Note: the PDK is modified. The flow below ran on IHP SG13G2 with a modified .lib file, in which the cells' delays, pin capacitances and power were randomly rescaled. The results are therefore not those of the original IHP SG13G2. The other PDK files (.lef, .gds, wire RC) are unchanged.

`config.mk`:
```
export PLATFORM = ihp-sg13g2
export DESIGN_NAME = dot_product_seq_ctrl
export DESIGN_NICKNAME = d
export VERILOG_FILES = /design/src/rtl/dot_product_seq_ctrl.sv
export SDC_FILE = /design/constraint.sdc
export NUM_CORES = 1
export LEC_CHECK = 0
export ABC_AREA = 1
export BUFFER_PORTS_ARGS = -buffer_cell sg13g2_buf_2
export CORE_MARGIN = 20
export CORE_UTILIZATION = 45
export CTS_CLUSTER_DIAMETER = 150
export CTS_CLUSTER_SIZE = 5
export DETAILED_ROUTE_END_ITERATION = 6
export LIB_FILES = /design/modified/sg13g2_stdcell_typ_1p20V_25C.lib
export PLACE_DENSITY = 0.63
export RECOVER_POWER = 50
export SYNTH_ARGS = -nofsm -noshare
export SYNTH_HDL_FRONTEND = slang
export SYNTH_SLANG_ARGS = --single-unit
```
`constraint.sdc`:
```
create_clock -name clk -period 2.25 [get_ports clk]
set_input_delay 0.225 -clock clk [delete_from_list [all_inputs] [get_ports clk]]
set_output_delay 0.225 -clock clk [all_outputs]
set_load 0.02 [all_outputs]
```
`src/rtl/dot_product_seq_ctrl.sv`:
```
// dot_product_seq_ctrl: streams two unsigned vectors through one multiplier/accumulator and returns their dot product
module dot_product_seq_ctrl #(
    parameter int DATA_W = 8,
    parameter int MAX_LEN = 16,
    localparam int LEN_W = $clog2(MAX_LEN + 1),
    localparam int ACC_W = 2 * DATA_W + $clog2(MAX_LEN)
) (
    input  logic              clk,
    input  logic              rst,
    input  logic              start,
    input  logic [LEN_W-1:0]  len,
    output logic              busy,
    input  logic              in_valid,
    output logic              in_ready,
    input  logic [DATA_W-1:0] in_a,
    input  logic [DATA_W-1:0] in_b,
    output logic              res_valid,
    input  logic              res_ready,
    output logic [ACC_W-1:0]  result
);
    typedef enum logic [1:0] {IDLE, LOAD, FLUSH, DONE} state_t;
    state_t state, state_n;
    logic [LEN_W-1:0] cnt;
    logic [2*DATA_W-1:0] prod_reg;
    logic prod_vld;
    logic [ACC_W-1:0] acc;
    logic fire;
    logic [LEN_W-1:0] sat_len;
    assign fire = in_valid & in_ready;
    assign sat_len = (len > LEN_W'(MAX_LEN)) ? LEN_W'(MAX_LEN) : len;
    assign result = acc;
    // state register
    always_ff @(posedge clk) begin
        if (rst) state <= IDLE;
        else state <= state_n;
    end
    // next-state and handshake outputs
    always_comb begin
        state_n = state;
        busy = state != IDLE;
        in_ready = state == LOAD;
        res_valid = state == DONE;
        case (state)
            IDLE:  state_n = start ? ((len == '0) ? DONE : LOAD) : IDLE;
            LOAD:  state_n = (fire && cnt == LEN_W'(1)) ? FLUSH : LOAD;
            FLUSH: state_n = DONE;
            DONE:  state_n = res_ready ? IDLE : DONE;
            default: state_n = IDLE;
        endcase
    end
    // two-stage multiply/accumulate datapath and element counter; a start clears the running sum
    always_ff @(posedge clk) begin
        if (rst) begin
            cnt <= '0;
            prod_reg <= '0;
            prod_vld <= 1'b0;
            acc <= '0;
        end else begin
            prod_vld <= fire;
            if (fire) prod_reg <= {{DATA_W{1'b0}}, in_a} * {{DATA_W{1'b0}}, in_b};
            if (state == IDLE && start) acc <= '0;
            else if (prod_vld) acc <= acc + ACC_W'(prod_reg);
            if (state == IDLE && start) cnt <= sat_len;
            else if (fire) cnt <= cnt - LEN_W'(1);
        end
    end
endmodule

```
`ihp-sg13g2_excerpts/config.mk`:
```
# Excerpt of ihp-sg13g2/config.mk
# The design's config.mk overrides what is set with ?=.
export DONT_USE_CELLS += \
sg13g2_lgcp_1 \
sg13g2_sighold \
sg13g2_slgcp_1 \
sg13g2_dfrbp_2
export IO_PLACER_V ?= Metal2
export IO_PLACER_H ?= Metal3
export CORE_MARGIN ?= 17.5
export PLACE_DENSITY ?= 0.65
export MIN_ROUTING_LAYER    ?= Metal2
export MAX_ROUTING_LAYER    ?= Metal5
```
`ihp-sg13g2_excerpts/tech.lef`:
```
# Excerpt of ihp-sg13g2/lef/sg13g2_tech.lef
LAYER Metal1
  TYPE ROUTING ;
  DIRECTION HORIZONTAL ;
  PITCH 0.42 ;
  WIDTH 0.16 ;
END Metal1
LAYER Metal2
  TYPE ROUTING ;
  DIRECTION VERTICAL ;
  PITCH 0.48 ;
  WIDTH 0.20 ;
END Metal2
LAYER Metal3
  TYPE ROUTING ;
  DIRECTION HORIZONTAL ;
  PITCH 0.42 ;
  WIDTH 0.20 ;
END Metal3
LAYER Metal4
  TYPE ROUTING ;
  DIRECTION VERTICAL ;
  PITCH 0.48 ;
  WIDTH 0.20 ;
END Metal4
LAYER Metal5
  TYPE ROUTING ;
  DIRECTION HORIZONTAL ;
  PITCH 0.42 ;
  WIDTH 0.20 ;
END Metal5
# Excerpt of ihp-sg13g2/lef/sg13g2_stdcell.lef
SITE CoreSite
  CLASS CORE ;
  SIZE 0.48 BY 3.78 ;
END CoreSite
```
`ihp-sg13g2_excerpts/setRC.tcl`:
```
# Excerpt of ihp-sg13g2/setRC.tcl
# Resistance in kohm and capacitance in pF, per um of wire. Final timing uses extracted values instead.
set_layer_rc -layer Metal2 -resistance 2.53519E-03 -capacitance 1.69121E-04
set_layer_rc -layer Metal3 -resistance 1.54329E-03 -capacitance 1.82832E-04
set_layer_rc -layer Metal4 -resistance 6.31424E-04 -capacitance 1.66454E-04
set_layer_rc -layer Metal5 -resistance 6.84051E-04 -capacitance 8.57431E-05
set_wire_rc -signal -resistance 2.07259E-03 -capacitance 1.73072E-04
set_wire_rc -clock -resistance 2.48603E-03 -capacitance 1.44812E-04
```
`ihp-sg13g2_excerpts/modified/cells.lib`:
```
/* Modified .lib (not the original IHP SG13G2 values) */
/* Excerpt of the modified library that the flow read. It holds, for a selection of cell families,
   the type with the most total area after synthesis (run 1). It also covers part of the worst setup
   path after synthesis (run 1). Some of that path's arcs have their delay table, with only the
   index points near the path's slews and loads. Of an arc's conditions, only those that set its
   delay on the path are kept. The other tables are samples, cut to their first index points. Other
   cells, attributes and tables are omitted. */
/* /design/modified/sg13g2_stdcell_typ_1p20V_25C.lib (modified) */
library (sg13g2_stdcell_typ_1p20V_25C) {
  delay_model : table_lookup;
  capacitive_load_unit (1,pf);
  leakage_power_unit : "1pW";
  time_unit : "1ns";
  voltage_unit : "1V";
  input_threshold_pct_fall : 50;
  input_threshold_pct_rise : 50;
  nom_voltage : 1.2;
  output_threshold_pct_fall : 50;
  output_threshold_pct_rise : 50;
  slew_lower_threshold_pct_fall : 20;
  slew_lower_threshold_pct_rise : 20;
  slew_upper_threshold_pct_fall : 80;
  slew_upper_threshold_pct_rise : 80;
  power_lut_template (POWER_7x7ds1) {
    variable_1 : input_transition_time;
    variable_2 : total_output_net_capacitance;
  }
  lu_table_template (TIMING_DELAY_7x7ds1) {
    variable_1 : input_net_transition;
    variable_2 : total_output_net_capacitance;
  }
  power_lut_template (passive_POWER_7x1ds1) {
    variable_1 : input_transition_time;
  }
  cell (sg13g2_a21o_1) {
    area : 12.7008;
    cell_leakage_power : 330.839;
    pin (X) {
      direction : "output";
      function : "((A1*A2)+B1)";
      timing () {
        related_pin : "A1";
        timing_sense : positive_unate;
        timing_type : combinational;
        cell_rise (TIMING_DELAY_7x7ds1) {
          index_1 ("0.0186, 0.0966");
          index_2 ("0.001, 0.0234");
          values ( \
            "0.109038, 0.204471", \
            "0.157468, 0.25307" \
          );
        }
      }
    }
    pin (A1) {
      direction : "input";
      capacitance : 0.00255453;
    }
    pin (A2) {
      direction : "input";
      capacitance : 0.0026389;
    }
    pin (B1) {
      direction : "input";
      capacitance : 0.00247373;
    }
  }
  cell (sg13g2_and2_1) {
    area : 9.072;
    cell_leakage_power : 213.296;
    pin (X) {
      direction : "output";
      function : "(A*B)";
      timing () {
        related_pin : "A";
        timing_sense : positive_unate;
        timing_type : combinational;
        cell_rise (TIMING_DELAY_7x7ds1) {
          index_1 ("0.0186, 0.0966");
          index_2 ("0.001, 0.0234, 0.039");
          values ( \
            "0.079557, 0.162098, 0.214542", \
            "0.118185, 0.201894, 0.254246" \
          );
        }
      }
    }
    pin (A) {
      direction : "input";
      capacitance : 0.00226288;
    }
    pin (B) {
      direction : "input";
      capacitance : 0.00225715;
    }
  }
  cell (sg13g2_buf_8) {
    area : 23.5872;
    cell_leakage_power : 1440.8;
    pin (X) {
      direction : "output";
      function : "A";
      timing () {
        related_pin : "A";
        timing_sense : positive_unate;
        timing_type : combinational;
        cell_rise (TIMING_DELAY_7x7ds1) {
          index_1 ("0.0186, 0.0966");
          index_2 ("0.001, 0.1872, 0.312");
          values ( \
            "0.0759837, 0.175047, 0.234706", \
            "0.127403, 0.228065, 0.287522" \
          );
        }
      }
    }
    pin (A) {
      direction : "input";
      capacitance : 0.00950802;
    }
  }
  cell (sg13g2_dfrbpq_1) {
    area : 48.9888;
    cell_leakage_power : 990.401;
    pin (Q) {
      direction : "output";
      function : "IQ";
      timing () {
        related_pin : "CLK";
        timing_sense : non_unate;
        timing_type : rising_edge;
        cell_rise (TIMING_DELAY_7x7ds1) {
          index_1 ("0.0186, 0.0966");
          index_2 ("0.001, 0.0234, 0.039");
          values ( \
            "0.24072, 0.341196, 0.407903", \
            "0.29858, 0.399941, 0.466826" \
          );
        }
      }
    }
    pin (CLK) {
      direction : "input";
      capacitance : 0.00249271;
      internal_power () {
        rise_power (passive_POWER_7x1ds1) {
          index_1 ("0.0186, 0.0966");
          values ( \
            "0.010384, 0.0100209" \
          );
        }
      }
    }
    pin (D) {
      direction : "input";
      capacitance : 0.00127766;
    }
    pin (RESET_B) {
      direction : "input";
      capacitance : 0.00457799;
    }
    ff (IQ,IQN) {
      clear : "RESET_B'";
      clocked_on : "CLK";
      next_state : "D";
    }
  }
  cell (sg13g2_inv_1) {
    area : 5.4432;
    cell_leakage_power : 83.1642;
    pin (Y) {
      direction : "output";
      function : "!(A)";
      timing () {
        related_pin : "A";
        timing_sense : negative_unate;
        timing_type : combinational;
        cell_fall (TIMING_DELAY_7x7ds1) {
          index_1 ("0.0186, 0.0966, 0.174, 0.3294");
          index_2 ("0.001, 0.0234, 0.039");
          values ( \
            "0.029428, 0.106779, 0.15778", \
            "0.0587326, 0.174418, 0.230113", \
            "0.0746021, 0.224805, 0.290335", \
            "0.0946728, 0.300203, 0.384738" \
          );
        }
      }
      internal_power () {
        related_pin : "A";
        rise_power (POWER_7x7ds1) {
          index_1 ("0.0186, 0.0966, 0.174");
          index_2 ("0.001, 0.0234, 0.039");
          values ( \
            "0.00176131, 0.00226493, 0.00225801", \
            "0.00176079, 0.00198459, 0.00207351", \
            "0.00197362, 0.00191997, 0.00197369" \
          );
        }
      }
    }
    pin (A) {
      direction : "input";
      capacitance : 0.00263805;
    }
  }
  cell (sg13g2_inv_2) {
    area : 7.2576;
    pin (Y) {
      direction : "output";
      function : "!(A)";
      timing () {
        related_pin : "A";
        timing_sense : negative_unate;
        timing_type : combinational;
        cell_rise (TIMING_DELAY_7x7ds1) {
          index_1 ("0.0966, 0.174");
          index_2 ("0.001, 0.0468, 0.078");
          values ( \
            "0.049822, 0.18754, 0.254112", \
            "0.0611632, 0.236955, 0.311516" \
          );
        }
      }
    }
    pin (A) {
      direction : "input";
      capacitance : 0.00522089;
    }
  }
  cell (sg13g2_nand2_1) {
    area : 7.2576;
    cell_leakage_power : 155.179;
    pin (Y) {
      direction : "output";
      function : "!(A*B)";
      internal_power () {
        related_pin : "B";
        rise_power (POWER_7x7ds1) {
          index_1 ("0.0186, 0.0966, 0.174");
          index_2 ("0.001, 0.0234, 0.039");
          values ( \
            "0.00251278, 0.00270283, 0.00267104", \
            "0.00231626, 0.00252747, 0.00253417", \
            "0.00246613, 0.00244804, 0.00249584" \
          );
        }
      }
    }
    pin (A) {
      direction : "input";
      capacitance : 0.00277049;
    }
    pin (B) {
      direction : "input";
      capacitance : 0.002859;
    }
  }
  cell (sg13g2_nand2_2) {
    area : 10.8864;
    pin (Y) {
      direction : "output";
      function : "!(A*B)";
      timing () {
        related_pin : "A";
        timing_sense : negative_unate;
        timing_type : combinational;
        cell_rise (TIMING_DELAY_7x7ds1) {
          index_1 ("0.0186, 0.0966");
          index_2 ("0.001, 0.0468");
          values ( \
            "0.019627, 0.0832254", \
            "0.037413, 0.124178" \
          );
        }
        cell_fall (TIMING_DELAY_7x7ds1) {
          index_1 ("0.0186, 0.0966");
          index_2 ("0.001, 0.0468, 0.078");
          values ( \
            "0.0266486, 0.123348, 0.187186", \
            "0.0467176, 0.16309, 0.227703" \
          );
        }
      }
    }
    pin (A) {
      direction : "input";
      capacitance : 0.00536796;
    }
    pin (B) {
      direction : "input";
      capacitance : 0.0054846;
    }
  }
  cell (sg13g2_nor2_1) {
    area : 7.2576;
    cell_leakage_power : 175.798;
    pin (Y) {
      direction : "output";
      function : "!(A+B)";
      timing () {
        related_pin : "A";
        timing_sense : negative_unate;
        timing_type : combinational;
        cell_rise (TIMING_DELAY_7x7ds1) {
          index_1 ("0.0186, 0.0966");
          index_2 ("0.001, 0.0234");
          values ( \
            "0.0683751, 0.281855", \
            "0.106945, 0.332585" \
          );
        }
      }
    }
    pin (A) {
      direction : "input";
      capacitance : 0.00325353;
    }
    pin (B) {
      direction : "input";
      capacitance : 0.00312339;
    }
  }
  cell (sg13g2_o21ai_1) {
    area : 9.072;
    cell_leakage_power : 227.952;
    pin (Y) {
      direction : "output";
      function : "!((A1+A2)*B1)";
      timing () {
        related_pin : "A2";
        timing_sense : negative_unate;
        timing_type : combinational;
        cell_rise (TIMING_DELAY_7x7ds1) {
          index_1 ("0.0186, 0.0966");
          index_2 ("0.001, 0.0234");
          values ( \
            "0.0754441, 0.27911", \
            "0.113388, 0.32507" \
          );
        }
      }
    }
    pin (A1) {
      direction : "input";
      capacitance : 0.00337155;
    }
    pin (A2) {
      direction : "input";
      capacitance : 0.0033406;
    }
    pin (B1) {
      direction : "input";
      capacitance : 0.00320963;
    }
  }
  cell (sg13g2_or2_1) {
    area : 9.072;
    cell_leakage_power : 202.215;
    pin (X) {
      direction : "output";
      function : "(A+B)";
      timing () {
        related_pin : "A";
        timing_sense : positive_unate;
        timing_type : combinational;
        cell_rise (TIMING_DELAY_7x7ds1) {
          index_1 ("0.0186, 0.0966");
          index_2 ("0.001, 0.0234");
          values ( \
            "0.077786, 0.168831", \
            "0.129072, 0.220839" \
          );
        }
      }
    }
    pin (A) {
      direction : "input";
      capacitance : 0.0025675;
    }
    pin (B) {
      direction : "input";
      capacitance : 0.002389;
    }
  }
  cell (sg13g2_tiehi) {
    area : 7.2576;
    cell_leakage_power : 77.8086;
    pin (L_HI) {
      direction : "output";
      function : "1";
    }
  }
  cell (sg13g2_xnor2_1) {
    area : 14.5152;
    cell_leakage_power : 259.04;
    pin (Y) {
      direction : "output";
      function : "!(A^B)";
    }
    pin (A) {
      direction : "input";
      capacitance : 0.00590288;
    }
    pin (B) {
      direction : "input";
      capacitance : 0.00534273;
    }
  }
  cell (sg13g2_xor2_1) {
    area : 14.5152;
    pin (X) {
      direction : "output";
      function : "(A^B)";
      timing () {
        related_pin : "B";
        timing_sense : positive_unate;
        timing_type : combinational;
        when : "!A";
        cell_rise (TIMING_DELAY_7x7ds1) {
          index_1 ("0.174, 0.3294");
          index_2 ("0.001, 0.0234");
          values ( \
            "0.151687, 0.307263", \
            "0.189096, 0.345054" \
          );
        }
      }
    }
    pin (A) {
      direction : "input";
      capacitance : 0.00603253;
    }
    pin (B) {
      direction : "input";
      capacitance : 0.00539239;
    }
  }
}
```
(results with the modified .lib)
# Yosys cells after proc, flatten, opt, wreduce, memory -nomap -nowiden
# Index checks and enable logic that the tools add are counted.
# Widths: inputs -> output; s select.
# totals
register_bits,44
input_bits,26
out_inout_bits,23
wordCells,29
# op_classes
addsub,2
multipliers,1
order_cmp,1
eq_ne,4
muxes,8
bitwise_logic,1
reduce_logical,7
# ops
op,n
$add 20x16->20,1
$mul 8x8->16,1
$mux 5,3
$mux 2,4
$pmux 2 s4,1
$eq 5x1->1 const B,1
$gt 5x5->1 const B,1
$logic_not 5->1,1
$sub 5x1->5 const B,1
$eq 2x2->1 const B,2
$reduce_bool 2->1,2
$eq 2x1->1 const B,1
$logic_and 1x1->1,2
$logic_not 2->1,1
$reduce_or 2->1,1
$and 1x1->1,1

# Longest topological paths before layout
# Gate-level depths: netlist (run 1).
# logic_depth
word_depth,5
ltp_mapped,37
ltp_nobuf,36

# Worst setup path before layout (run 1)
# Ideal clock, no wire load.
# synth_timing
path_kind,reg2reg
startpoint,"register acc[1], in the netlist result[1]"
endpoint,"register acc[19], in the netlist result[19]"
setup_ns,0.181
t_arrival_ns,2.308
t_required_ns,2.069
slack_ns,-0.239
path_stages_with_launch,29
path_buffers,0
period_less_slack_ns,2.489
cell_sequence,dfrbpq_1 > xor2_1 > inv_1 > o21ai_1 > nand2_1 > nand2_2 > nand2_1 > nand2_2 > nand2_1 > nand2_2 > nand2_2 > nand3_1 > nand3_1 > nand2_2 > nand2_1 > nand2_2 > nand2_1 > nand3_1 > nand2_2 > o21ai_1 > nand2_1 > nand2_2 > nand3_1 > inv_2 > nand3_1 > nand2_1 > nand2_1 > nand2_1 > inv_1
# synth_between
elab_chain_len,1
# synth_rtl
item,line,text
start: declaration,26,logic [ACC_W-1:0] acc;
start signal: assignment,62,else if (prod_vld) acc <= acc + ACC_W'(prod_reg);
$add 20x16->20,62,
# Every way passes these cells.
# A chain may end at the register's enable or synchronous reset.

# Final worst setup path (run 1)
# layout_timing
startpoint,register prod_reg[1]
endpoint,"register acc[19], in the netlist result[19]"
# layout_between
elab_chain_len,1
# layout_rtl
item,line,text
start: declaration,24,logic [2*DATA_W-1:0] prod_reg;
start signal: assignment,60,"if (fire) prod_reg <= {{DATA_W{1'b0}}, in_a} * {{DATA_W{1'b0}}, in_b};"
$add 20x16->20,62,
# Every way passes these cells.

# The excerpt's cells in the synthesized netlist (run 1)
# synth_cell_usage
cell,n,area_um2
dfrbpq_1,44,2155.5
nand2_1,296,2148.2
inv_1,108,587.9
xnor2_1,37,537.1
xor2_1,35,508.0
nand2_2,43,468.1
o21ai_1,45,408.2
a21o_1,32,406.4
buf_8,11,259.5
nor2_1,12,87.1
inv_2,11,79.8
or2_1,7,63.5
and2_1,2,18.1
tiehi,1,7.3
other types (15),160,1529.5
all cells,844,9264.3

# Slew, load and delay along the worst setup path after synthesis (run 1)
# Ideal clock, no wire load.
# synth_launch
path_kind,reg2reg
launch_clk_at_ns,0.0000
# synth_path_arcs
cell,pins,edges,input_transition_ns,load_pF,cell_delay_ns,t_out_ns
dfrbpq_1,CLK -> Q,rise -> rise,0.0000,0.0320,0.3638,0.3638
xor2_1,B -> X,rise -> rise,0.2117,0.0082,0.2105,0.5744
inv_1,A -> Y,rise -> fall,0.1238,0.0032,0.0766,0.6510
o21ai_1,A2 -> Y,fall -> rise,0.0523,0.0082,0.1582,0.8092
nand2_1,A -> Y,rise -> fall,0.1543,0.0053,0.0838,0.8930
nand2_2,A -> Y,fall -> rise,0.0630,0.0082,0.0418,0.9347
nand2_1,A -> Y,rise -> fall,0.0366,0.0053,0.0520,0.9868
nand2_2,A -> Y,fall -> rise,0.0524,0.0082,0.0389,1.0256
nand2_1,A -> Y,rise -> fall,0.0366,0.0053,0.0520,1.0777
nand2_2,A -> Y,fall -> rise,0.0524,0.0108,0.0431,1.1208
nand2_2,A -> Y,rise -> fall,0.0414,0.0055,0.0425,1.1633
nand3_1,A -> Y,fall -> rise,0.0425,0.0056,0.0453,1.2086
[5 not listed],n/a,n/a,n/a,n/a,n/a,n/a
nand3_1,A -> Y,fall -> rise,0.0442,0.0055,0.0454,1.5209
nand2_2,A -> Y,rise -> fall,0.0519,0.0085,0.0524,1.5732
o21ai_1,A2 -> Y,fall -> rise,0.0416,0.0118,0.1861,1.7594
nand2_1,A -> Y,rise -> fall,0.1970,0.0053,0.0915,1.8509
nand2_2,A -> Y,fall -> rise,0.0694,0.0054,0.0387,1.8896
nand3_1,A -> Y,rise -> fall,0.0340,0.0107,0.1046,1.9942
inv_2,A -> Y,fall -> rise,0.1159,0.0084,0.0764,2.0706
nand3_1,A -> Y,rise -> fall,0.0616,0.0055,0.0833,2.1539
nand2_1,A -> Y,fall -> rise,0.0885,0.0028,0.0464,2.2002
nand2_1,A -> Y,rise -> fall,0.0447,0.0027,0.0437,2.2439
nand2_1,A -> Y,fall -> rise,0.0319,0.0027,0.0302,2.2741
inv_1,A -> Y,rise -> fall,0.0285,0.0013,0.0342,2.3083
# synth_capture
t_arrival_ns,2.3083
t_required_ns,2.0691
slack_ns,-0.2392

(results with the modified .lib)
==> results.md, run 1 <==
| Item | Reported | Unit |
|:---|:---|:---|
| Total clock buffers created by CTS | 9 | - |
| Largest fanout of any net on the critical path | 3 | - |
| Placeable Area | 20,010 | um2 |
| Layout cell share with drive strength beyond 1 | 13.30 | % |
| GR Util All Layers | 6.527 | % |
| Number of max-slew violations in the final report | 0 | - |
| Die width | 183.5 | um |
| CP peak stage delay | 0.29 | ns |
| Worst path required time | 2.34 | ns |
| Number of endpoints with negative hold slack in the final report | 0 | - |
| Detailed-routed wire length on Metal3 | 6838 | um |
| Antenna fix cells | 0 | - |
| Critical Path End Type | flip-flop | - |
| Min-Delay Path Class | input pin to flip-flop | - |
| Detailed-route DRC error count | 0 | - |
| Per-cell routed wire length | 14.09 | um |
| Hold Path Stages | 4 | - |
| Number of fill cells in the layout | 1,238 | - |
| Pwr dens | 245.8 | nW/um2 |
| Cell family contributing the most delay on the critical path | simple AND/OR/NAND/NOR gates | - |
| Register-to-register setup slack | -0.16 | ns |
| Synthesized area per cell | 10.98 | um2 |
| Maximum Capacitance Violations | 0 | - |
| Total number of clock tree sinks | 44 | - |
| Final wirelength | 15,900 | um |
| Vias in the first global route | 5,304 | - |
| Destination of the worst register-to-register timing path | result[19]$_SDFFE_PP0P_ | - |
| Final setup violation count | 10 | - |
| Final Instance Count excl. Fillers | 1,128 | - |
| Num tapcells | 0 | - |
| Clock root buffer master | buf_8 | - |
| Pins over their fanout limit | 0 | - |
| Net count reported at finish | 1,149 | - |
| Iter 0 DRT Violations | 183 | - |
| Final setup skew | 0.004937 | ns |
| Largest net degree at the start of global routing | 9 | - |
| Critical path's most frequent cell | nand2_2 | - |
| Final worst-path setup slack | -0.1561 | ns |
| Largest register FFs | 20 | - |
| Final GP Congestion | 0.5049 | - |
| # port buffers | 48 | - |
| Uppermost layer routed | Metal4 | - |
| Later-pin clock latency in the skew report | 0.26 | ns |
| Cell leakage power | 836.4 | nW |
| R2R cell count | 28 | - |
| Distinct cells, synth | 29 | - |
| Number of antenna-violating nets in the routed design | 0 | - |
| Final HPWL DP | 13,170 | um |
| Kind of start point of the critical path | flip-flop | - |
| Highest achievable clock rate | 415.6 | MHz |
| Total number of cells along the worst setup path | 28 | - |
| Clock input transition at the sequential cells of the worst setup and hold paths | 0.04 | ns |
| Max-slew headroom at the worst pin | 87.28 | % |
| Cell count after synthesis | 844 | - |
| Hold-critical path endpoint | prod_reg[12]$_SDFFE_PP0P_ | - |
| Buf+Inv Stages, Crit Path | 3 | - |
| Synthesis-stage register bit count | 44 | - |
| Critical Path Source | prod_reg[1]$_SDFFE_PP0P_ | - |
| Peak supply drop | 10,000 | uV |
| Top-Level Pins | 49 | - |
| Arrival time of data at the critical path endpoint | 2.50 | ns |
| Netlist Area Pre-Place | 9264 | um2 |
| Metal4 wirelength from detailed routing | 281 | um |
| CTS max path bufs | 2 | - |
| Number of warnings printed during yosys synthesis | 1 | - |
| Clock tree from TritonCTS | built | - |
| Violations in the final reports | setup timing | - |
| Count of placed standard cells including taps | 1,071 | - |
| Global-route wire length before repair | 27,100 | um |
| Classification of the worst setup path | flip-flop to flip-flop | - |
| Grt ovf | 0 | - |
| Result of the run | finished, violations left | - |
| Starting density of the core | 46.31 | % |
| Height of the die | 183.5 | um |
| RR Startpoint | prod_reg[1]$_SDFFE_PP0P_ | - |
| Vias after detailed routing | 5,333 | - |
| Cell row count | 37 | - |
| Hold Path Origin | rst | - |
| Vias per cell | 4.728 | - |
| Max H-tree Level | 3 | - |
| Setup slack after placement | -0.3644 | ns |
| Final Cycle Share | 106.9 | % |
| Slew of the pin with the lowest slew margin | 0.3190 | ns |
| Growth of design area from synthesis to finish | 25.54 | % |
| Metal2 wire length | 8778 | um |
| Initial antenna violation count | 0 | - |
| Cell with the largest stage delay on the worst path | dfrbpq_2 | - |
| Time the worst path needs with I/O delays and setup | 2.406 | ns |
| Register area share after synthesis | 23.27 | % |
| Setup repair after global routing missed its margin | yes | - |
| Initial DRT Pass Iterations | 4 | - |
| Area of the die | 33,670 | um2 |
==> worst max path at each step <==
| stage | endpoint |
|---|---|
| finish | result[19]$_SDFFE_PP0P_ |
| global route | result[19]$_SDFFE_PP0P_ |
| CTS | result[19]$_SDFFE_PP0P_ |
| detailed placement | prod_reg[11]$_SDFFE_PP0P_ |
| global placement | prod_reg[13]$_SDFFE_PP0P_ |
| floorplan | result[19]$_SDFFE_PP0P_ |
==> synthesized netlist by cell type <==
| cell type | n | share of area, % |
|---|---|---|
| buf_8 | 11 | 2.8 |
| inv_2 | 11 | 0.86 |
| nand2b_1 | 34 | 3.3 |
| nor2_1 | 12 | 0.94 |
| buf_4 | 4 | 0.63 |
| nand2_2 | 43 | 5.1 |
| inv_4 | 3 | 0.35 |
| and2_1 | 2 | 0.20 |
| nor2b_1 | 2 | 0.20 |
| xnor2_1 | 37 | 5.8 |
| a21o_1 | 32 | 4.4 |
| o21ai_1 | 45 | 4.4 |
| nor2_2 | 1 | 0.12 |
| or2_2 | 1 | 0.12 |
| nand3b_1 | 7 | 0.96 |
| a21oi_1 | 6 | 0.59 |
| inv_1 | 108 | 6.3 |
| nor4_1 | 2 | 0.24 |
| nand3_1 | 79 | 7.7 |
| nor3_1 | 1 | 0.098 |
| dfrbpq_1 | 44 | 23 |
| or2_1 | 7 | 0.69 |
| nand2_1 | 296 | 23 |
| nand2b_2 | 5 | 0.78 |
| tiehi | 1 | 0.078 |
| buf_1 | 8 | 0.63 |
| buf_2 | 4 | 0.39 |
| nand4_1 | 3 | 0.35 |
| xor2_1 | 35 | 5.5 |
==> area by class of cell <==
cell class / instances / area [um2] / share of cell area (%)
clock inverter: 4 / 21.77 / 0.1872
timing repair buffer: 252 / 2110 / 18.14
tie: 44 / 319.3 / 2.746
sequential: 44 / 2159 / 18.56
clock buffer: 12 / 234.1 / 2.012
multi-input combinational: 650 / 6073 / 52.22
inverter: 122 / 713.1 / 6.131
==> kinds of logic after synthesis <==
| logic type | synth area share, % |
|---|---|
| XOR/XNOR | 11.28 |
| buffers and inverters | 12.01 |
| flip-flops | 23.27 |
| other | 0.07834 |
| AND/OR/NAND/NOR | 43.99 |
| AO/OA/AOI/OAI | 9.381 |
==> routing by layer <==
layer | global-route usage [%] | up-vias
Metal2 | 15.88 | 2135
Metal3 | 10.79 | 47
Metal5 | 0 | -
Metal1 | - | 3151
Metal4 | 0 | 0
==> worst reg2reg max path, delay by kind of cell, from the launching register on <==
kind | cells | stage delay, ns
and+or+nand+nor | 22 | 1.24
xor gates and xnor gates | 1 | 0.17
DFF | 1 | 0.29
AOI/OAI and AO/OA | 2 | 0.32
buffers and inverters | 3 | 0.20
==> report_power, final <==
group / switching [mW] / internal, mW / total (mW)
clock: 0.196 / 0.392 / 0.589
combinational: 0.568 / 0.627 / 1.20
sequential: 0.0234 / 1.05 / 1.07
==> per-stage QoR <==
step / hold WS (ns) / instance area (um2) / util (%) / total power [mW] / setup TNS [ns]
final: 0.2582 / 11630 / 58.14 / 2.858 / -0.8345
after global routing: 0.2572 / 11630 / 58.14 / 3.047 / -4.378
after CTS: 0.2440 / 11570 / 57.84 / 2.846 / -0.7368
after detailed placement: 0.4593 / 10840 / 54.18 / 2.207 / -2.768
after global placement: 0.4582 / 10820 / 54.11 / 2.190 / -2.115
after floorplan: 0.3726 / 9691 / - / 1.965 / -0.4681
==> what timing repair did <==
item	in CTS	in global routing
gates resized for setup	21	24
pin swaps	26	31
endpoints found under the setup margin	12	25
hold endpoints to repair	0	0
hold buffers	0	0
setup buffers	43	10
==> cell usage in the layout (no fill, tap or decap), types with 2 or more instances in the layout <==
master and count:
nand2_1 273, buf_1 210, inv_1 105, nand3_1 79, nand2_2 66, o21ai_1 45, tiehi 44, dfrbpq_1 42
xnor2_1 37, buf_2 36, xor2_1 35, nand2b_1 34, a21o_1 32, inv_2 18, nor2_1 12, buf_8 12
or2_1 7, nand3b_1 7, a21oi_1 6, nand2b_2 5, buf_16 4, inv_4 3, nand4_1 3, nor2b_1 2
nor4_1 2, and2_1 2, buf_4 2, dfrbpq_2 2
Power figures use the tool's default switching activity.
==> inputs of run 2 (changes only) <==
--- a/config.mk
+++ b/config.mk
@@ -8,4 +8,5 @@
 export ABC_AREA = 1
 export BUFFER_PORTS_ARGS = -buffer_cell sg13g2_buf_2
+export CORE_ASPECT_RATIO = 1.1
 export CORE_MARGIN = 20
 export CORE_UTILIZATION = 45
==> constraint.sdc (replaced) <==
create_clock -name clk -period 1.9 [get_ports clk]
set_input_delay 0.095 -clock clk [delete_from_list [all_inputs] [get_ports clk]]
set_output_delay 0.095 -clock clk [all_outputs]
set_load 0.02 [all_outputs]
(results with the modified .lib)
==> results.md, run 2 (synthesized netlist as in run 1, its figures left out) <==
| Item | Reported | Unit | Delta |
|:---|:---|:---|:---|
| Post-CTS Hold Buffers | 0 | - | unchanged |
| Most common library cell in the layout ignoring fill and taps | nand2_1 | - |  |
| Iter 0 DRT Violations | 132 | - | -28% |
| Area after detailed placement | 10,950 | um2 | +1.0% |
| Violations in the final reports | setup timing | - |  |
| Final setup skew | 0.004956 | ns | +0.00001865 ns |
| Maximum Capacitance Violations | 0 | - | unchanged |
| Result of the run | finished, violations left | - |  |
| Final total power | 3.396 | mW | +19% |
| Total clock buffers created by CTS | 9 | - | unchanged |
| Largest fanout of any net on the critical path | 2 | - | -1 |
| Placeable Area | 20,100 | um2 | +0.45% |
| Kind of start point of the critical path | flip-flop | - |  |
| Setup repair after global routing missed its margin | yes | - |  |
| Detailed-route DRC error count | 0 | - | unchanged |
| Clk pwr share | 20.7 | % | about the same |
| Vias after detailed routing | 5,264 | - | -1.3% |
| Detailed-routed wire length on Metal3 | 6553 | um | -4.2% |
| Time the worst path needs with I/O delays and setup | 2.329 | ns | -0.07761 ns |
| Internal portion of total power | 2.455 | mW | +19% |
| Largest register FFs | 20 | - | unchanged |
| Worst path required time | 1.98 | ns | -0.36 ns |
| Metal2 wire length | 8851 | um | +0.83% |
| Max-slew headroom at the worst pin | 88.44 | % | +1.2 points |
| Max H-tree Level | 3 | - | unchanged |
| Net count reported at finish | 1,147 | - | -0.17% |
| Clock input transition at the sequential cells of the worst setup and hold paths | 0.04 | ns | about the same |
| Later-pin clock latency in the skew report | 0.26 | ns | about the same |
| Setup TNS after final layout | -4.123 | ns | -3.288 ns |
| Starting density of the core | 46.10 | % | -0.21 points |
| Final setup violation count | 17 | - | +7 |
| Cell row count | 39 | - | +5.4% |
| Global-route wire length before repair | 26,420 | um | -2.5% |
| # port buffers | 48 | - | unchanged |
| Critical Path End Type | flip-flop | - |  |
| CTS max path bufs | 2 | - | unchanged |
| Vias per cell | 4.675 | - | -1.1% |
| Number of antenna-violating nets in the routed design | 0 | - | unchanged |
| Grt ovf | 0 | - | unchanged |
| Num tapcells | 0 | - | unchanged |
| Final HPWL DP | 13,240 | um | +0.54% |
| Initial DRT Pass Iterations | 4 | - | unchanged |
| Switching Power | 0.9405 | mW | +19% |
| Arrival time of data at the critical path endpoint | 2.41 | ns | -0.09 ns |
| Final worst-path setup slack | -0.4285 | ns | -0.2724 ns |
| Fin Hold WS | 0.1151 | ns | -0.1430 ns |
| GR Util All Layers | 6.400 | % | -0.13 points |
| Height of the die | 190.5 | um | +3.8% |
| Fraction of power spent switching nets | 27.69 | % | +0.13 points |
| Number of endpoints with negative hold slack in the final report | 0 | - | unchanged |
| Cell leakage power | 831.4 | nW | -0.61% |
| Largest net degree at the start of global routing | 9 | - | unchanged |
| Growth of design area from synthesis to finish | 26.77 | % |  |
| Final wirelength | 15,610 | um | -1.8% |
| Layout cell share with drive strength beyond 1 | 14.74 | % | +1.4 points |
| Final GP Congestion | 0.5038 | - | -0.22% |
| Min-Delay Path Class | input pin to flip-flop | - |  |
| Per-cell routed wire length | 13.87 | um | -1.6% |
| Final Cycle Share | 122.6 | % | +16 points |
| Die width | 176.8 | um | -3.6% |
| Proportion of power drawn by combinational gates | 41.9 | % | about the same |
| Clock tree from TritonCTS | built | - |  |
| Pwr dens | 289.2 | nW/um2 | +18% |
| Total number of clock tree sinks | 44 | - | unchanged |
| Initial antenna violation count | 0 | - | unchanged |
| Slew of the pin with the lowest slew margin | 0.2898 | ns | -0.02928 ns |
| Pins over their fanout limit | 0 | - | unchanged |
| Peak supply drop | 7900 | uV | -21% |
| Area of the die | 33,680 | um2 | about the same |
| Classification of the worst setup path | flip-flop to flip-flop | - |  |
| Share of power burned in registers | 37.4 | % | -0.2 points |
| Antenna fix cells | 0 | - | unchanged |
| Vias in the first global route | 5,112 | - | -3.6% |
| Top-Level Pins | 49 | - | unchanged |
| Clock root buffer master | buf_8 | - |  |
| Metal4 wirelength from detailed routing | 207 | um | -26% |
| Setup slack after placement | -0.5819 | ns | -0.2175 ns |
| Highest achievable clock rate | 429.5 | MHz | +3.3% |
| Number of max-slew violations in the final report | 0 | - | unchanged |
| Finished Cell Area | 11,740 | um2 | +0.98% |
| Commonest cells after routing, fill and taps aside | 248 x nand2_1, 219 x buf_1, 104 x inv_1 | - |  |
run 2: cell count changes in the layout (fill, tap and decap cells not counted):
cell and delta:
buf_1 +9, buf_16 +1, buf_2 -13, buf_4 +1, inv_1 -1, inv_2 -2, inv_4 +3, nand2_1 -25
nand2_2 +25, nor2_1 -1, nor2_2 +1
run 2: repair_timing:
item                       CTS  global route
setup buffers               16             6
pin swaps                   37            50
cloned                       0             0
setup endpoints to repair   19            23
gates resized for setup     27            52
run 2: layout make-up:
| class | count | area (um2) |
|---|---|---|
| inverter | 122 | 725.8 |
| clock buffer | 12 | 234.1 |
| sequential | 44 | 2159 |
| timing repair buffer | 250 | 2117 |
| multi-input combinational | 650 | 6167 |
| clock inverter | 4 | 21.77 |
| fill | 1284 | 8352 |
| tie | 44 | 319.3 |
run 2: worst paths after layout:
check / startpoint / endpoint / slack, ns / depth (start not counted)
worst min register to register: cnt[2]$_SDFFE_PP0P_ / cnt[2]$_SDFFE_PP0P_ / 0.46 / 2
worst max-delay path: result[1]$_SDFFE_PP0P_ / result[15]$_SDFFE_PP0P_ / -0.43 / 24
worst max register to register: result[1]$_SDFFE_PP0P_ / result[15]$_SDFFE_PP0P_ / -0.43 / 24
worst min-delay path: rst / prod_reg[12]$_SDFFE_PP0P_ / 0.12 / 4
run 2: power groups by stage:
| stage | combinational [mW] | sequential, mW | clock, mW |
|---|---|---|---|
| floorplan | 1.04 | 1.28 | 0 |
| global placement | 1.32 | 1.28 | 0 |
| detailed placement | 1.34 | 1.28 | 0 |
| CTS | 1.39 | 1.27 | 0.718 |
| global route | 1.59 | 1.27 | 0.748 |
| finish | 1.42 | 1.27 | 0.703 |
run 2: critical path, stage by stage (launching register included):
cell and delay [ns]:
dfrbpq_2 0.30, xor2_1 0.15, inv_1 0.08, o21ai_1 0.15
nand2_1 0.08, nand2_2 0.05, nand2_2 0.04, nand2_2 0.04
nand2_2 0.04, nand2_2 0.04, nand2_2 0.04, nand3_1 0.05
nand3_1 0.09, nand2_2 0.05, nand2_2 0.05, nand2_2 0.04
nand2_2 0.04, nand3_1 0.06, nand2_2 0.05, o21ai_1 0.15
buf_1 0.15, o21ai_1 0.11, xor2_1 0.13, o21ai_1 0.12
inv_1 0.07
run 2: metal layers:
metal,up-vias,share of wire [%],track usage [%]
Metal5,-,0,0
Metal2,2090,57,16.09
Metal3,26,42,10.18
Metal1,3148,-,-
Metal4,0,1.3,0
run 2: stage by stage:
stage                     utilization, %  std cells
after floorplan                        -        887
after global placement             54.49       1089
after detailed placement           54.49       1089
after CTS                          57.43       1121
after global routing               58.44       1126
final                              58.44       1126
==> inputs of run 3 (changes only) <==
- CORE_ASPECT_RATIO: 1.1 -> 0.75
(results with the modified .lib)
==> results.md, run 3 (synthesized netlist as in run 1, its figures left out) <==
| Item | Reported | Unit | Delta |
|:---|:---|:---|:---|
| Cell row count | 32 | - | -18% |
| Later-pin clock latency in the skew report | 0.26 | ns | about the same |
| Hold-critical path endpoint | prod_reg[12]$_SDFFE_PP0P_ | - |  |
| Total number of clock tree sinks | 44 | - | unchanged |
| Post-CTS Hold Buffers | 0 | - | unchanged |
| Slew of the pin with the lowest slew margin | 0.3598 | ns | +0.07004 ns |
| Final Instance Count excl. Fillers | 1,133 | - | +0.62% |
| Most common library cell in the layout ignoring fill and taps | nand2_1 | - |  |
| Antenna fix cells | 0 | - | unchanged |
| Vias after detailed routing | 5,351 | - | +1.7% |
| Finished Cell Area | 11,890 | um2 | +1.2% |
| Number of fill cells in the layout | 1,221 | - | -4.9% |
| Clock input transition at the sequential cells of the worst setup and hold paths | 0.04 | ns | about the same |
| Iter 0 DRT Violations | 133 | - | +0.76% |
| Critical Path Source | result[1]$_SDFFE_PP0P_ | - |  |
| Final setup skew | 0.007362 | ns | +0.002406 ns |
| Starting density of the core | 46.38 | % | +0.28 points |
| Largest register FFs | 20 | - | unchanged |
| Initial DRT Pass Iterations | 4 | - | unchanged |
| Peak supply drop | 10,080 | uV | +28% |
| Hold Path Stages | 4 | - | unchanged |
| Time the worst path needs with I/O delays and setup | 2.336 | ns | +0.007491 ns |
| Total clock buffers created by CTS | 9 | - | unchanged |
| Area of the die | 33,790 | um2 | +0.32% |
| Vias in the first global route | 5,596 | - | +9.5% |
| Highest achievable clock rate | 428.1 | MHz | -0.32% |
| Metal2 wire length | 9234 | um | +4.3% |
| Final Cycle Share | 122.9 | % | +0.39 points |
| Largest net degree at the start of global routing | 9 | - | unchanged |
| RR Startpoint | result[1]$_SDFFE_PP0P_ | - |  |
| Max-slew headroom at the worst pin | 85.65 | % | -2.8 points |
| Per-cell routed wire length | 14.84 | um | +7.0% |
| Growth of design area from synthesis to finish | 28.30 | % |  |
| Global routing Metal2 resource utilization | 17.22 | % | +1.1 points |
| # port buffers | 48 | - | unchanged |
| Detailed-route DRC error count | 0 | - | unchanged |
| Violations in the final reports | setup timing | - |  |
| Hold Path Origin | rst | - |  |
| Clock root buffer master | buf_8 | - |  |
| Final setup violation count | 17 | - | unchanged |
| Initial antenna violation count | 0 | - | unchanged |
| CTS max path bufs | 2 | - | unchanged |
| Metal4 wirelength from detailed routing | 167 | um | -19% |
| Final total power | 3.456 | mW | +1.8% |
| Area after detailed placement | 10,940 | um2 | -0.13% |
| Global routing's busiest layer | Metal2 | - |  |
| Final HPWL DP | 13,720 | um | +3.7% |
| Result of the run | finished, violations left | - |  |
| Register-to-register setup slack | -0.44 | ns | about the same |
| R2R cell count | 24 | - | unchanged |
| Post-layout utilization of the core | 59.51 | % | +1.1 points |
| Detailed-routed wire length on Metal3 | 7412 | um | +13% |
| GR Util All Layers | 7.078 | % | +0.68 points |
| Setup repair after global routing missed its margin | yes | - |  |
| Final worst-path setup slack | -0.4360 | ns | -0.007491 ns |
| Worst path required time | 1.98 | ns | about the same |
| Grt ovf | 0 | - | unchanged |
| Vias per cell | 4.723 | - | +1.0% |
| Net count reported at finish | 1,154 | - | +0.61% |
| Kind of start point of the critical path | flip-flop | - |  |
| Count of placed standard cells including taps | 1,084 | - | -0.46% |
| Placeable Area | 19,970 | um2 | -0.61% |
| Clock tree from TritonCTS | built | - |  |
| Layout cell share with drive strength beyond 1 | 16.33 | % | +1.6 points |
| Num tapcells | 0 | - | unchanged |
| Die width | 205.7 | um | +16% |
| Metal3 usage | 11.75 | % | +1.6 points |
| Maximum Capacitance Violations | 0 | - | unchanged |
| Critical Path End Type | flip-flop | - |  |
| Classification of the worst setup path | flip-flop to flip-flop | - |  |
| Final GP Congestion | 0.4934 | - | -2.1% |
| Number of max-slew violations in the final report | 0 | - | unchanged |
| Largest fanout of any net on the critical path | 2 | - | unchanged |
| Height of the die | 164.3 | um | -14% |
| Setup slack after placement | -0.5859 | ns | -0.003987 ns |
| Global-route wire length before repair | 29,270 | um | +11% |
| Pwr dens | 290.8 | nW/um2 | +0.55% |
| Metal4 capacity usage during global routing | 0 | % | unchanged |
| Min-Delay Path Class | input pin to flip-flop | - |  |
| Final wirelength | 16,810 | um | +7.7% |
| Cell leakage power | 830.8 | nW | about the same |
| Max H-tree Level | 3 | - | unchanged |
| Arrival time of data at the critical path endpoint | 2.42 | ns | about the same |
| Pins over their fanout limit | 0 | - | unchanged |
| Number of endpoints with negative hold slack in the final report | 0 | - | unchanged |
| Top-Level Pins | 49 | - | unchanged |
| Destination of the worst register-to-register timing path | result[13]$_SDFFE_PP0P_ | - |  |
| Number of antenna-violating nets in the routed design | 0 | - | unchanged |
| Commonest cells after routing, fill and taps aside | 238 x nand2_1, 222 x buf_1, 102 x inv_1 | - |  |
[run 3: worst max path at each step]
| stage | end | cells past startpoint | slack (ns) |
|---|---|---|---|
| floorplan | result[19]$_SDFFE_PP0P_ | 28 | -0.50 |
| global placement | prod_reg[14]$_SDFFE_PP0P_ | 21 | -0.56 |
| detailed placement | prod_reg[15]$_SDFFE_PP0P_ | 30 | -0.59 |
| CTS | result[19]$_SDFFE_PP0P_ | 28 | -0.46 |
| global route | result[19]$_SDFFE_PP0P_ | 28 | -0.70 |
| finish | result[13]$_SDFFE_PP0P_ | 24 | -0.44 |
[run 3: what timing repair did]
action | 4_1_cts | 5_1_grt
pin swaps | 40 | 52
setup endpoints to repair | 18 | 24
endpoints found under the hold margin | 0 | 0
resized for setup | 35 | 63
setup buffers | 50 | 7
[run 3: final cells by class]
type | instances | area, um2 | area share (%)
clock inverter | 4 | 21.77 | 0.1832
clock buffer | 12 | 234.1 | 1.969
sequential | 44 | 2159 | 18.17
multi-input combinational | 650 | 6218 | 52.31
timing repair buffer | 257 | 2205 | 18.55
inverter | 122 | 729.4 | 6.136
tie | 44 | 319.3 | 2.687
[run 3: metal layers]
| metal | share of wire [%] | vias up |
|---|---|---|
| Metal5 | 0 | - |
| Metal4 | 0.99 | 0 |
| Metal3 | 44 | 34 |
| Metal2 | 55 | 2158 |
| Metal1 | - | 3159 |
[run 3: worst max-delay path, stage by stage (launching register included)]
cell and delay [ns]:
dfrbpq_2 0.30, xor2_1 0.14, inv_1 0.07, o21ai_1 0.15, nand2_1 0.09, nand2_2 0.04, nand2_2 0.04, nand2_2 0.04
nand2_2 0.04, nand2_2 0.04, nand2_2 0.05, nand3_1 0.06, nand3_1 0.08, nand2_2 0.05, nand2_2 0.05, nand2_2 0.04
buf_1 0.11, inv_1 0.06, a21oi_1 0.15, nand2b_1 0.08, nand3_1 0.05, a21o_1 0.15, nand3_1 0.07, a21o_1 0.17
inv_1 0.04
[run 3: stage by stage]
| stage | TNS (ns) | hold slack (ns) |
|---|---|---|
| finish | -4.844 | 0.1170 |
| floorplan | -4.272 | 0.2426 |
| global placement | -6.961 | 0.3959 |
| detailed placement | -7.858 | 0.3862 |
| global route | -9.050 | 0.1333 |
| CTS | -5.278 | 0.1031 |
[run 3: report_power, final]
group,switching (mW),total [mW],internal [mW]
combinational,0.705,1.48,0.771
clock,0.243,0.709,0.465
sequential,0.0282,1.27,1.24
